File: config.mk
export PLATFORM = asap7
export DESIGN_NAME = ldpc_dec_ctrl
export DESIGN_NICKNAME = d
export VERILOG_FILES = /design/src/rtl/ldpc_pkg.sv /design/src/rtl/ldpc_iter_cnt.sv /design/src/rtl/ldpc_dec_ctrl.sv
export SDC_FILE = /design/constraint.sdc
export NUM_CORES = 1
export LEC_CHECK = 0
export BUFFER_PORTS_ARGS = -buffer_cell BUFx4_ASAP7_75t_R
export CAP_MARGIN = 0
export CORE_MARGIN = 0.75
export CORE_UTILIZATION = 30
export CORNER = WC
export CTS_BUF_LIST = BUFx8_ASAP7_75t_R
export DETAILED_ROUTE_END_ITERATION = 8
export GPL_ROUTABILITY_DRIVEN = 0
export GPL_TIMING_DRIVEN = 1
export MAX_ROUTING_LAYER = M5
export SYNTH_ARGS = -nofsm -noshare
export SYNTH_HDL_FRONTEND = slang
export SYNTH_SLANG_ARGS = --single-unit
File: constraint.sdc
# times in ps, capacitances in fF
create_clock -name clk_i -period 601 [get_ports clk_i]
set_clock_uncertainty 5 [all_clocks]
set_input_delay 120.2 -clock clk_i [delete_from_list [all_inputs] [get_ports clk_i]]
set_output_delay 120.2 -clock clk_i [all_outputs]
set_load 3 [all_outputs]
File: src/rtl/ldpc_pkg.sv
// Shared definitions for the LDPC frame controller: state encoding, code-rate
// enumeration and per-rate geometry lookups.
package ldpc_pkg;

  typedef enum logic [2:0] {
    ST_IDLE   = 3'd0,
    ST_LOAD   = 3'd1,
    ST_LAYER  = 3'd2,
    ST_WAIT   = 3'd3,
    ST_CHECK  = 3'd4,
    ST_OUTPUT = 3'd5
  } state_e;

  typedef enum logic [1:0] {
    RATE_1_2 = 2'd0,
    RATE_2_3 = 2'd1,
    RATE_3_4 = 2'd2,
    RATE_5_6 = 2'd3
  } code_rate_e;

  localparam int unsigned LAYER_W = 4;
  localparam int unsigned GEOM_W  = 16;

  function automatic logic [GEOM_W-1:0] rate_pick(
    input code_rate_e  rate,
    input int unsigned v0,
    input int unsigned v1,
    input int unsigned v2,
    input int unsigned v3
  );
    logic [GEOM_W-1:0] v;
    case (rate)
      RATE_1_2: v = GEOM_W'(v0);
      RATE_2_3: v = GEOM_W'(v1);
      RATE_3_4: v = GEOM_W'(v2);
      default:  v = GEOM_W'(v3);
    endcase
    return v;
  endfunction

  // Layers per iteration for the given rate.
  function automatic logic [GEOM_W-1:0] layers_of(
    input code_rate_e  rate,
    input int unsigned l0,
    input int unsigned l1,
    input int unsigned l2,
    input int unsigned l3
  );
    return rate_pick(rate, l0, l1, l2, l3);
  endfunction

  // Decoded bits read out for the given rate.
  function automatic logic [GEOM_W-1:0] out_len_of(
    input code_rate_e  rate,
    input int unsigned o0,
    input int unsigned o1,
    input int unsigned o2,
    input int unsigned o3
  );
    return rate_pick(rate, o0, o1, o2, o3);
  endfunction

endpackage

File: src/rtl/ldpc_iter_cnt.sv
// Layer and iteration counters: the layer index wraps at the per-rate layer
// count and each wrap bumps the saturating iteration count.
module ldpc_iter_cnt
  import ldpc_pkg::*;
#(
  parameter int unsigned ITER_W    = 5,
  parameter int unsigned LAYERS_R0 = 12,
  parameter int unsigned LAYERS_R1 = 8,
  parameter int unsigned LAYERS_R2 = 6,
  parameter int unsigned LAYERS_R3 = 4
) (
  input  logic               clk_i,
  input  logic               rst_i,
  input  logic               clr_i,
  input  logic               adv_i,
  input  code_rate_e         rate_i,
  output logic [LAYER_W-1:0] layer_idx_o,
  output logic               last_layer_o,
  output logic [ITER_W-1:0]  num_iter_o
);

  localparam logic [ITER_W-1:0] ITER_MAX = '1;

  logic [LAYER_W-1:0] layer_q, layer_d;
  logic [ITER_W-1:0]  iter_q, iter_d;

  assign last_layer_o = (layer_q == LAYER_W'(layers_of(rate_i, LAYERS_R0, LAYERS_R1,
                                                       LAYERS_R2, LAYERS_R3) - 16'd1));
  assign layer_idx_o  = layer_q;
  assign num_iter_o   = iter_q;

  always_comb begin
    // NOTE: every target gets a default first so no latch is inferred.
    layer_d = layer_q;
    iter_d  = iter_q;
    if (clr_i) begin
      layer_d = '0;
      iter_d  = '0;
    end else if (adv_i) begin
      if (last_layer_o) begin
        layer_d = '0;
        if (iter_q != ITER_MAX) iter_d = iter_q + ITER_W'(1);
      end else begin
        layer_d = layer_q + LAYER_W'(1);
      end
    end
  end

  always_ff @(posedge clk_i) begin
    // NOTE: non-blocking assignments so every register samples pre-edge values.
    if (rst_i) begin
      layer_q <= '0;
      iter_q  <= '0;
    end else begin
      layer_q <= layer_d;
      iter_q  <= iter_d;
    end
  end

endmodule

File: src/rtl/ldpc_dec_ctrl.sv
// Frame-level LDPC decoder controller: load, layered iterations with early
// termination on a clean syndrome, and hard-decision read-out.
module ldpc_dec_ctrl
  import ldpc_pkg::*;
#(
  parameter  int unsigned FRAME_LEN  = 648,
  parameter  int unsigned PAR        = 1,
  parameter  int unsigned ITER_W     = 5,
  parameter  int unsigned LAYERS_R0  = 12,
  parameter  int unsigned LAYERS_R1  = 8,
  parameter  int unsigned LAYERS_R2  = 6,
  parameter  int unsigned LAYERS_R3  = 4,
  parameter  int unsigned OUT_LEN_R0 = 324,
  parameter  int unsigned OUT_LEN_R1 = 432,
  parameter  int unsigned OUT_LEN_R2 = 486,
  parameter  int unsigned OUT_LEN_R3 = 540,
  localparam int unsigned BEATS      = FRAME_LEN / PAR,
  localparam int unsigned LD_AW      = (BEATS > 1) ? $clog2(BEATS) : 1,
  localparam int unsigned RD_AW      = $clog2(FRAME_LEN)
) (
  input  logic               clk_i,
  input  logic               rst_i,
  input  logic               sync_in_i,
  input  logic               in_valid_i,
  input  logic [1:0]         code_rate_i,
  input  logic [ITER_W-1:0]  max_iter_i,
  input  logic               layer_done_i,
  input  logic               syn_vld_i,
  input  logic               syn_ok_i,
  output logic [2:0]         fsm_state_o,
  output logic               load_en_o,
  output logic [LD_AW-1:0]   load_addr_o,
  output logic               layer_start_o,
  output logic [LAYER_W-1:0] layer_idx_o,
  output logic               syn_req_o,
  output logic [RD_AW-1:0]   rd_addr_o,
  output logic               out_valid_o,
  output logic               sync_out_o,
  output logic               busy_o,
  output logic               finish_o,
  output logic [ITER_W-1:0]  num_iter_o,
  output logic               early_term_o
);

  localparam logic [LD_AW-1:0] LAST_BEAT = LD_AW'(BEATS - 1);

  state_e            state_q, state_d;
  code_rate_e        rate_q, rate_d;
  logic [ITER_W-1:0] max_iter_q, max_iter_d;
  logic [LD_AW-1:0]  beat_q, beat_d;
  logic [LD_AW-1:0]  load_addr_q, load_addr_d;
  logic [RD_AW-1:0]  rd_addr_q, rd_addr_d;
  logic              load_en_q, load_en_d;
  logic              layer_start_q, layer_start_d;
  logic              syn_req_q, syn_req_d;
  logic              out_valid_q, out_valid_d;
  logic              sync_out_q, sync_out_d;
  logic              busy_q, busy_d;
  logic              finish_q, finish_d;
  logic              early_term_q, early_term_d;

  logic              cnt_clr, cnt_adv, last_layer;
  logic [ITER_W-1:0] num_iter;
  logic [RD_AW-1:0]  last_rd;

  ldpc_iter_cnt #(
    .ITER_W    (ITER_W),
    .LAYERS_R0 (LAYERS_R0),
    .LAYERS_R1 (LAYERS_R1),
    .LAYERS_R2 (LAYERS_R2),
    .LAYERS_R3 (LAYERS_R3)
  ) u_iter_cnt (
    .clk_i        (clk_i),
    .rst_i        (rst_i),
    .clr_i        (cnt_clr),
    .adv_i        (cnt_adv),
    .rate_i       (rate_q),
    .layer_idx_o  (layer_idx_o),
    .last_layer_o (last_layer),
    .num_iter_o   (num_iter)
  );

  assign last_rd = RD_AW'(out_len_of(rate_q, OUT_LEN_R0, OUT_LEN_R1,
                                     OUT_LEN_R2, OUT_LEN_R3) - 16'd1);

  always_comb begin
    state_d       = state_q;
    rate_d        = rate_q;
    max_iter_d    = max_iter_q;
    beat_d        = beat_q;
    load_addr_d   = load_addr_q;
    rd_addr_d     = rd_addr_q;
    load_en_d     = 1'b0;
    layer_start_d = 1'b0;
    syn_req_d     = 1'b0;
    out_valid_d   = 1'b0;
    sync_out_d    = 1'b0;
    finish_d      = 1'b0;
    early_term_d  = early_term_q;
    cnt_clr       = 1'b0;
    cnt_adv       = 1'b0;

    case (state_q)
      ST_IDLE: begin
        if (sync_in_i && in_valid_i) begin
          rate_d       = code_rate_e'(code_rate_i);
          max_iter_d   = (max_iter_i == '0) ? ITER_W'(1) : max_iter_i;
          cnt_clr      = 1'b1;
          early_term_d = 1'b0;
          load_en_d    = 1'b1;
          load_addr_d  = '0;
          beat_d       = LD_AW'(1);
          if (BEATS == 1) begin
            state_d       = ST_LAYER;
            layer_start_d = 1'b1;
          end else begin
            state_d = ST_LOAD;
          end
        end
      end

      ST_LOAD: begin
        if (in_valid_i) begin
          load_en_d   = 1'b1;
          load_addr_d = beat_q;
          beat_d      = beat_q + LD_AW'(1);
          if (beat_q == LAST_BEAT) begin
            state_d       = ST_LAYER;
            layer_start_d = 1'b1;
          end
        end
      end

      ST_LAYER: state_d = ST_WAIT;

      ST_WAIT: begin
        if (layer_done_i) begin
          cnt_adv = 1'b1;
          if (last_layer) begin
            state_d   = ST_CHECK;
            syn_req_d = 1'b1;
          end else begin
            state_d       = ST_LAYER;
            layer_start_d = 1'b1;
          end
        end
      end

      ST_CHECK: begin
        if (syn_vld_i) begin
          if (!syn_ok_i && (num_iter < max_iter_q)) begin
            state_d       = ST_LAYER;
            layer_start_d = 1'b1;
          end else begin
            // Stopping early only counts when iterations remained unused.
            early_term_d = syn_ok_i && (num_iter < max_iter_q);
            state_d      = ST_OUTPUT;
            out_valid_d  = 1'b1;
            sync_out_d   = 1'b1;
            rd_addr_d    = '0;
          end
        end
      end

      ST_OUTPUT: begin
        if (rd_addr_q == last_rd) begin
          state_d   = ST_IDLE;
          finish_d  = 1'b1;
          rd_addr_d = '0;
        end else begin
          rd_addr_d   = rd_addr_q + RD_AW'(1);
          out_valid_d = 1'b1;
        end
      end

      default: state_d = ST_IDLE;
    endcase

    busy_d = (state_d != ST_IDLE);
  end

  always_ff @(posedge clk_i) begin
    if (rst_i) begin
      state_q       <= ST_IDLE;
      rate_q        <= RATE_1_2;
      max_iter_q    <= '0;
      beat_q        <= '0;
      load_addr_q   <= '0;
      rd_addr_q     <= '0;
      load_en_q     <= 1'b0;
      layer_start_q <= 1'b0;
      syn_req_q     <= 1'b0;
      out_valid_q   <= 1'b0;
      sync_out_q    <= 1'b0;
      busy_q        <= 1'b0;
      finish_q      <= 1'b0;
      early_term_q  <= 1'b0;
    end else begin
      state_q       <= state_d;
      rate_q        <= rate_d;
      max_iter_q    <= max_iter_d;
      beat_q        <= beat_d;
      load_addr_q   <= load_addr_d;
      rd_addr_q     <= rd_addr_d;
      load_en_q     <= load_en_d;
      layer_start_q <= layer_start_d;
      syn_req_q     <= syn_req_d;
      out_valid_q   <= out_valid_d;
      sync_out_q    <= sync_out_d;
      busy_q        <= busy_d;
      finish_q      <= finish_d;
      early_term_q  <= early_term_d;
    end
  end

  assign fsm_state_o   = state_q;
  assign load_en_o     = load_en_q;
  assign load_addr_o   = load_addr_q;
  assign layer_start_o = layer_start_q;
  assign syn_req_o     = syn_req_q;
  assign rd_addr_o     = rd_addr_q;
  assign out_valid_o   = out_valid_q;
  assign sync_out_o    = sync_out_q;
  assign busy_o        = busy_q;
  assign finish_o      = finish_q;
  assign num_iter_o    = num_iter;
  assign early_term_o  = early_term_q;

endmodule

==> results of run 1 <==
-- cell usage in the layout, fill, tap and decap left out, drive strengths merged --
master,instances
AOI22,2
AND2,14
AND5,2
OAI21,13
OA21,13
AO21,8
AND3,20
OR4,16
INV,62
DFFHQN,57
NAND2,14
AO31,1
OR2,12
AOI21,3
AO22,2
OAI22,4
XOR2,1
OR5,4
XNOR2,8
AOI211,2
AO221,2
AND4,5
BUF,70
NOR3,2
OR3,24
OA211,18
NOR2,17
-- layer usage --
layer  global-route usage (%)  wire [um]  share of wire (%)
M7                          -          0                  0
M6                          -          0                  0
M5                      2.648         38                4.5
M4                      1.663         44                5.2
M3                      11.20        391                 46
M2                      13.36        369                 44
-- where the power goes --
| part | switching, mW | total (mW) | internal (mW) |
|---|---|---|---|
| combinational | 0.00799 | 0.0157 | 0.00714 |
| sequential | 0.00193 | 0.0929 | 0.0908 |
| clock | 0.0329 | 0.0869 | 0.0539 |
-- cell usage after synthesis, drive strengths merged --
library cell	count
INV	59
DFFHQN	57
BUF	29
OR3	24
AND3	20
OA211	18
NOR2	17
OR4	16
AND2	14
NAND2	14
OA21	13
OAI21	13
OR2	12
AO21	8
XNOR2	8
AND4	5
OAI22	4
OR5	4
AOI21	3
AND5	2
AO221	2
AO22	2
AOI211	2
AOI22	2
NOR3	2
AO31	1
XOR2	1
-- how the worst min path moves through the flow --
stage	depth (start not counted)	start	slack, ps	end
finish	1	max_iter_q[0]	88	max_iter_q[0]
global route	1	max_iter_q[0]	92	max_iter_q[0]
floorplan	1	max_iter_q[0]	82	max_iter_q[0]
global placement	1	max_iter_q[0]	86	max_iter_q[0]
CTS	1	max_iter_q[0]	87	max_iter_q[0]
detailed placement	1	max_iter_q[0]	86	max_iter_q[0]
-- kinds of logic after synthesis --
kind of cell | Yosys count | share of synthesized area, %
AOI/OAI and AO/OA | 68 | 18.48
buffers and inverters | 88 | 12.06
DFF | 57 | 38.31
xor gates and xnor gates | 9 | 3.360
and+or+nand+nor | 130 | 27.79
-- registers in the layout, indices dropped and copies added, names as in the netlist, 2 cells and up --
register,flops
beat_q,10
max_iter_q,5
load_addr_o,10
fsm_state_o,3
u_iter_cnt.layer_idx_o,4
rate_q,2
rd_addr_o,10
u_iter_cnt.num_iter_o,5
-- area by class of cell --
class / count / area share, %
clock buffer: 12 / 4.075
clock inverter: 3 / 0.3679
inverter: 59 / 5.320
multi-input combinational: 207 / 41.79
sequential: 57 / 32.26
tap: 88 / 4.980
timing repair buffer: 58 / 11.21
==> flow_metrics.py, run 1 <==
metrics = {
    "detailed_routing": {
        "drcViolationCount": 0,
        "first_pass_iters": 4,
        "wire_per_inst_um": 1.742,
        "drtIter0Drc": 59,
        "drt-total-wl_um": 843,
        "postRouteAntennaNets": 0,
        "via_count": 3053,
        "routed_via_density": 6.308,
    },
    "global_route": {
        "grt_pass1_wl_um": 1345,
        "grt_pass1_vias": 2906,
        "overflow": 0,
        "grt_max_degree": 18,
        "grt_use_total_pct": 7.679,
    },
    "logic_synthesis": {
        "ys_types": 34,
        "syn_area_um2": 43.39,
        "yosysTopAreaCell": "DFFHQNx1",
        "yosys_warnings": 1,
        "syn-mean-instance-area_um2": 0.1233,
        "synth_nets": 366,
        "ys_ff_latch": 57,
        "synth.area.top_cells": "DFFHQNx1 38%, INVx1 5.1%, OA211x2 4.8%",
        "synth_top_area_share_pct": 38.31,
        "ys_seq_area_share_pct": 38.31,
        "syn_inst": 352,
    },
    "setup_path": {
        "endpoint_kind": "register",
        "worstPathArrival_ps": 563,
        "critPathBufInv": 1,
        "critical_path.startpoint": "fsm_state_o[1]",
        "r2r_cells": 7,
        "r2r-end": "u_iter_cnt.num_iter_o[3]",
        "critPathKind": "register to register",
        "cpPeakStageDelay_ps": 105,
        "reg2reg_from": "fsm_state_o[1]",
        "regToRegSetupSlack_ps": 101,
        "crit_end": "u_iter_cnt.num_iter_o[3]",
        "crit_family": "simple AND/OR/NAND/NOR gates",
        "cp_max_fo": 6,
        "crit_slowest_cell": "DFFHQNx1",
        "crit_required_ps": 664,
        "cp_num_cells": 7,
        "path_cells": "BUFx2 > OR4x1 > OR2x2 > AO21x1 > OR4x1 > OR2x2 > OA211x2",
        "start_kind": "register",
    },
    "place": {
        "placedInstanceArea_um2": 49.24,
        "dp_cells": 469,
        "io_buffers": 53,
        "pre_cts_slack_ps": 66.93,
        "hpwlAfterDp_um": 640.6,
    },
    "final_layout": {
        "fin_area_um2": 51.53,
        "fin_cells": 484,
        "num_antenna_cells": 0,
        "drive_above_1_share_pct": 37.37,
        "fin_nets": 406,
        "area.sequential_um2": 16.62,
        "final_util_pct": 36.18,
        "syn2layout_area_growth_pct": 18.75,
        "fillers": 705,
        "multiInputGateArea_um2": 21.53,
    },
    "timing": {
        "report.final.slew_viol_count": 0,
        "worst_hold_slack_ps": 88.41,
        "rsz0062_at_grt": "no",
        "layout_worst_path_cycle_share_pct": 83.19,
        "period_needed_ps": 499.9,
        "fin_tns_setup_ps": 0,
        "relSlewSlack_pct": 53.81,
        "hold_viol": 0,
        "tightestPinTransition_ps": 147.8,
        "max_freq_ghz": 2.000,
        "fin_ws_ps": 101.1,
        "setup_viol": 0,
    },
    "min_path": {
        "hold_path.class": "register to register",
    },
    "power": {
        "power_density_nw_per_um2": 3794,
        "power_uw": 195.5,
        "p_leak_nw": 763.3,
        "vdd_drop_max_uv": 853.5,
    },
    "clock_tree": {
        "holdBufCountCts": 0,
        "cts_buffer_depth": 2,
        "postCtsSetupBuffers": 0,
        "clkTransAtPathRegs_ps": 19,
        "root_buffer": "BUFx8",
        "cts_tree": "built",
        "clock_latency_ps": 74,
        "h-tree-depth": 3,
        "numCtsBuffers": 9,
        "post_cts_resize_count": 0,
        "cts.sinks": 57,
    },
    "floorplanning": {
        "initial_utilization_pct": 30.47,
        "core-area_um2": 142.4,
        "dieArea_um2": 183.0,
        "io_pins": 54,
        "rows": 44,
        "die_w_um": 13.53,
        "die_h_um": 13.53,
    },
    "status": {
        "status": "finished, final reports clean",
    },
    "run": {
        "cap_violations": 0,
    },
}
(Power assumes the default switching activity.)
==> run 2, diff against run 1 <==
==> constraint.sdc (replaced) <==
# times in ps, capacitances in fF
create_clock -name clk_i -period 410 [get_ports clk_i]
set_clock_uncertainty 5 [all_clocks]
set_input_delay 82 -clock clk_i [delete_from_list [all_inputs] [get_ports clk_i]]
set_output_delay 82 -clock clk_i [all_outputs]
set_load 3 [all_outputs]
==> flow_metrics.py, run 2 (same netlist as run 1, synthesis figures left out) <==
metrics = {
    "status": {
        "status": "finished, violations left",
        "violations": "negative setup slack",
    },
    "power": {
        "internal_power_uw": 222.9,
        "p_seq_share_pct": 46.4,
        "p_leak_nw": 947.6,
        "power_density_nw_per_um2": 4915,
        "p_sw_share_pct": 23.05,
        "combPwrFrac_pct": 10.3,
        "vdd_drop_max_uv": 1362,
        "power.switching_uw": 67.05,
        "p_clk_share_pct": 43.3,
        "power_uw": 290.9,
    },
    "setup_path": {
        "reg2reg_from": "rate_q[1]",
        "worstPathArrival_ps": 512,
        "critPathBufInv": 1,
        "cpPeakStageDelay_ps": 86,
        "r2r_cells": 7,
        "crit_slowest_cell": "DFFHQNx1",
        "crit_required_ps": 477,
        "r2r-end": "u_iter_cnt.num_iter_o[3]",
        "cp_common_cell": "OR4x1",
        "path_cells": "BUFx3 > XNOR2x2 > OR4x1 > AO21x1 > OR4x1 > OR2x2 > OA211x2",
        "regToRegSetupSlack_ps": -35,
        "endpoint_kind": "register",
        "crit_family": "simple AND/OR/NAND/NOR gates",
        "start_kind": "register",
        "cp_max_fo": 3,
        "critPathKind": "register to register",
    },
    "detailed_routing": {
        "routed_via_density": 5.983,
        "wl_m3_um": 433,
        "wire_per_inst_um": 1.565,
        "postRouteAntennaNets": 0,
        "drcViolationCount": 0,
        "drtIter0Drc": 44,
        "drt-total-wl_um": 903,
        "route.m4.wl_um": 62,
        "first_pass_iters": 3,
        "via_count": 3452,
        "wl_m2_um": 373,
    },
    "global_route": {
        "grt_pass1_vias": 3284,
        "grt_pass1_wl_um": 1472,
        "overflow": 0,
        "grt_use_total_pct": 8.302,
        "grt_max_degree": 18,
    },
    "final_layout": {
        "final_common_cell": "BUFx2",
        "drive_above_1_share_pct": 50.31,
        "fillers": 743,
        "final_util_pct": 41.56,
        "syn2layout_area_growth_pct": 36.42,
        "layout_common_cells": "73 x BUFx2, 57 x DFFHQNx1, 53 x BUFx4",
        "fin_cells": 577,
        "fin_nets": 498,
        "num_antenna_cells": 0,
    },
    "timing": {
        "rsz0062_at_grt": "yes",
        "hold_viol": 0,
        "relSlewSlack_pct": 64.72,
        "setup_viol": 17,
        "max_freq_ghz": 2.249,
        "report.final.slew_viol_count": 0,
        "fin_ws_ps": -34.68,
        "worst_hold_slack_ps": 39.83,
        "layout_worst_path_cycle_share_pct": 108.5,
        "tightestPinTransition_ps": 112.9,
        "period_needed_ps": 444.7,
    },
    "min_path": {
        "worstHoldPathCells": 2,
        "hold_path.class": "primary input to register",
        "min_from": "rst_i",
        "hold_path_end": "out_valid_o",
    },
    "place": {
        "hpwlAfterDp_um": 710,
        "pre_cts_slack_ps": -53.93,
        "io_buffers": 53,
        "dp_cells": 544,
    },
    "floorplanning": {
        "core-area_um2": 142.4,
        "die_w_um": 13.53,
        "die_h_um": 13.53,
        "io_pins": 54,
        "initial_utilization_pct": 30.47,
        "dieArea_um2": 183.0,
        "rows": 44,
    },
    "clock_tree": {
        "numCtsBuffers": 9,
        "clkTransAtPathRegs_ps": 23,
        "cts_tree": "built",
        "cts_buffer_depth": 2,
        "cts.sinks": 57,
        "clock_latency_ps": 75,
        "h-tree-depth": 3,
        "root_buffer": "BUFx8",
    },
    "run": {
        "cap_violations": 0,
    },
}
## run 2: changes by cell type in the layout (fill, tap and decap cells not counted), sizes merged
cell	delta
BUF	+90
INV	+2
OA21	+1
## run 2: timing repair
action	in CTS	in global routing
hold buffers	0	0
setup buffers	8	9
gates resized for setup	7	13
pin swaps	14	24
setup endpoints to repair	21	28
gates cloned	1	0
## run 2: metal layers
metal  global-route usage (%)  part of all wire, %  vias to the layer above
M1                          -                    -                     1442
M2                      13.82                   41                     1834
M3                      12.61                   48                      133
M4                      2.039                  6.9                       43
M5                      2.648                  3.8                        0
M6                          -                    0                        0
M7                          -                    0                        -
## run 2: worst max-delay path by stage
| stage | from | to | slack [ps] | cells after the start |
|---|---|---|---|---|
| 2_1_floorplan | u_iter_cnt.num_iter_o[3] | rd_addr_o[1] | -91 | 8 |
| 3_3_place_gp | rate_q[1] | rd_addr_o[4] | -50 | 7 |
| 3_5_place_dp | rate_q[1] | rd_addr_o[4] | -54 | 7 |
| 4_1_cts | rate_q[1] | u_iter_cnt.num_iter_o[3] | -35 | 7 |
| 5_1_grt | fsm_state_o[2] | beat_q[9] | -47 | 7 |
| 6_report | rate_q[1] | u_iter_cnt.num_iter_o[3] | -35 | 7 |
## run 2: area by class of cell
type	count	area (um2)	area share [%]
Multi-Input combinational cell	208	21.75	36.75
Timing Repair Buffer	149	13.18	22.27
Clock inverter	5	0.3645	0.6158
Clock buffer	11	1.925	3.251
Sequential cell	57	16.62	28.08
Tap cell	88	2.566	4.335
Inverter	59	2.785	4.704
## run 2: through the flow
step / TNS, ps / instance area (um2)
after global placement: -549.6 / 54.98
final: -407.4 / 59.19
after floorplan: -1045 / 43.46
after detailed placement: -596.4 / 54.98
after CTS: -387.8 / 58.16
after global routing: -654.8 / 59.19
## run 2: worst reg2reg max path, stage by stage, from the launching register on
cell and delay, ps:
DFFHQNx1 86, BUFx3 36, XNOR2x2 51, OR4x1 63, AO21x1 43, OR4x1 68
OR2x2 43, OA211x2 48
## run 2: power by group through the flow
| stage | clock [mW] | sequential, mW | combinational [mW] |
|---|---|---|---|
| 2_1_floorplan | 0 | 0.139 | 0.0204 |
| 3_3_place_gp | 0 | 0.140 | 0.0281 |
| 3_5_place_dp | 0 | 0.140 | 0.0283 |
| 4_1_cts | 0.127 | 0.135 | 0.0295 |
| 5_1_grt | 0.133 | 0.135 | 0.0315 |
| 6_report | 0.126 | 0.135 | 0.0300 |
==> run 3, diff against run 2 <==
--- a/config.mk
+++ b/config.mk
@@ -15,6 +15,7 @@
 export GPL_ROUTABILITY_DRIVEN = 0
 export GPL_TIMING_DRIVEN = 1
 export MAX_ROUTING_LAYER = M5
+export REMOVE_ABC_BUFFERS = 1
 export SYNTH_ARGS = -nofsm -noshare
 export SYNTH_HDL_FRONTEND = slang
 export SYNTH_SLANG_ARGS = --single-unit
==> flow_metrics.py, run 3 (same netlist as run 1, synthesis figures left out) <==
metrics = {
    "status": {
        "status": "finished, violations left",
        "violations": "negative setup slack",
    },
    "clock_tree": {
        "cts_buffer_depth": 2,
        "holdBufCountCts": 0,
        "root_buffer": "BUFx8",
        "h-tree-depth": 3,
        "cts_tree": "built",
        "clock_latency_ps": 75,
        "clkTransAtPathRegs_ps": 21,
        "numCtsBuffers": 9,
        "cts.sinks": 57,
    },
    "final_layout": {
        "fin_nets": 497,
        "num_antenna_cells": 0,
        "drive_above_1_share_pct": 49.28,
        "final_common_cell": "BUFx2",
        "final_util_pct": 41.40,
        "syn2layout_area_growth_pct": 35.89,
        "layout_common_cells": "69 x BUFx2, 57 x DFFHQNx1, 53 x BUFx4",
        "fillers": 767,
    },
    "min_path": {
        "min_from": "rst_i",
        "hold_path_end": "max_iter_q[0]",
        "hold_path.class": "primary input to register",
        "worstHoldPathCells": 2,
    },
    "global_route": {
        "grt_pass1_wl_um": 1533,
        "grt_pass1_vias": 3407,
        "grt_use_total_pct": 8.645,
        "grt_max_degree": 18,
        "overflow": 0,
    },
    "power": {
        "power_density_nw_per_um2": 4775,
        "internal_power_uw": 216.0,
        "p_sw_share_pct": 22.95,
        "p_leak_nw": 942.6,
        "p_clk_share_pct": 41.1,
        "combPwrFrac_pct": 10.9,
        "vdd_drop_max_uv": 1792,
        "power.switching_uw": 64.61,
        "p_seq_share_pct": 48.0,
    },
    "setup_path": {
        "r2r_cells": 7,
        "reg2reg_from": "fsm_state_o[1]",
        "worstPathArrival_ps": 502,
        "crit_required_ps": 464,
        "start_kind": "register",
        "r2r-end": "beat_q[9]",
        "critPathKind": "register to register",
        "endpoint_kind": "register",
        "cp_max_fo": 6,
        "regToRegSetupSlack_ps": -38,
    },
    "timing": {
        "setup_viol": 20,
        "rsz0062_at_grt": "yes",
        "layout_worst_path_cycle_share_pct": 109.2,
        "period_needed_ps": 447.9,
        "tightestPinTransition_ps": 101.4,
        "max_freq_ghz": 2.233,
        "report.final.slew_viol_count": 0,
        "hold_viol": 0,
        "fin_ws_ps": -37.91,
        "relSlewSlack_pct": 68.30,
    },
    "detailed_routing": {
        "routed_via_density": 6.002,
        "drcViolationCount": 0,
        "drt-total-wl_um": 933,
        "postRouteAntennaNets": 0,
        "first_pass_iters": 2,
        "via_count": 3451,
        "drtIter0Drc": 45,
        "wire_per_inst_um": 1.623,
    },
    "place": {
        "hpwlAfterDp_um": 728.4,
        "io_buffers": 53,
        "pre_cts_slack_ps": -52.08,
    },
    "floorplanning": {
        "rows": 44,
        "initial_utilization_pct": 30.47,
        "core-area_um2": 142.4,
        "io_pins": 54,
        "die_w_um": 13.53,
        "die_h_um": 13.53,
        "dieArea_um2": 183.0,
    },
    "run": {
        "cap_violations": 0,
    },
}
[run 3: cell types whose count changed in the layout (fill, tap and decap cells not counted), sizes merged]
| cell | delta |
|---|---|
| OA21 | -1 |
| BUF | -1 |
[run 3: layer usage]
metal | track usage, % | up-vias | routed length, um
M7 | - | - | 0
M6 | - | 0 | 0
M5 | 1.394 | 0 | 19
M4 | 2.771 | 29 | 68
M3 | 13.41 | 140 | 455
M2 | 14.66 | 1844 | 391
M1 | - | 1438 | -
[run 3: layout make-up]
| cell class | count | area (um2) | area share [%] |
|---|---|---|---|
| inverter | 59 | 2.756 | 4.674 |
| timing repair buffer | 149 | 13.38 | 22.70 |
| clock inverter | 5 | 0.2916 | 0.4946 |
| clock buffer | 10 | 1.750 | 2.967 |
| sequential | 57 | 16.62 | 28.19 |
| multi-input combinational | 207 | 21.59 | 36.62 |
| tap | 88 | 2.566 | 4.352 |
[run 3: repair_timing]
action | in CTS | in global routing
pin swaps | 28 | 13
resized for setup | 11 | 6
setup endpoints to repair | 18 | 25
setup buffers | 8 | 10
[run 3: critical path: stages (launching register included)]
cell and delay (ps):
DFFHQNx1 104, AND3x1 51, OAI21x1 21, OR5x1 80
OR2x2 44, OR3x1 53, XNOR2x2 46, AND2x2 28
[run 3: worst max path at each step]
stage | endpoint | startpoint | cells after the start
global placement | rd_addr_o[3] | rate_q[1] | 7
floorplan | u_iter_cnt.num_iter_o[3] | fsm_state_o[2] | 7
finish | beat_q[9] | fsm_state_o[1] | 7
global route | beat_q[9] | fsm_state_o[1] | 7
detailed placement | rd_addr_o[2] | rate_q[1] | 7
CTS | rd_addr_o[1] | rate_q[0] | 6
[run 3: per-stage QoR]
| step | instances | TNS, ps | cell area (um2) | total power [mW] | hold WS [ps] |
|---|---|---|---|---|---|
| after global routing | 575 | -695.8 | 58.96 | 0.2911 | 38.53 |
| final | 575 | -437.1 | 58.96 | 0.2815 | 39.14 |
| after global placement | 542 | -583.5 | 54.92 | 0.1683 | 90.37 |
| after floorplan | 323 | -1622 | 40.90 | 0.1550 | 68.32 |
| after CTS | 565 | -443.5 | 57.97 | 0.2828 | 39.28 |
| after detailed placement | 542 | -610.1 | 54.92 | 0.1685 | 88.42 |
[run 3: power groups by stage]
stage / registers (mW) / clock network [mW] / logic [mW]
final: 0.135 / 0.116 / 0.0306
after detailed placement: 0.139 / 0 / 0.0290
after floorplan: 0.140 / 0 / 0.0151
after global placement: 0.140 / 0 / 0.0288
after global routing: 0.135 / 0.124 / 0.0322
after CTS: 0.135 / 0.118 / 0.0299
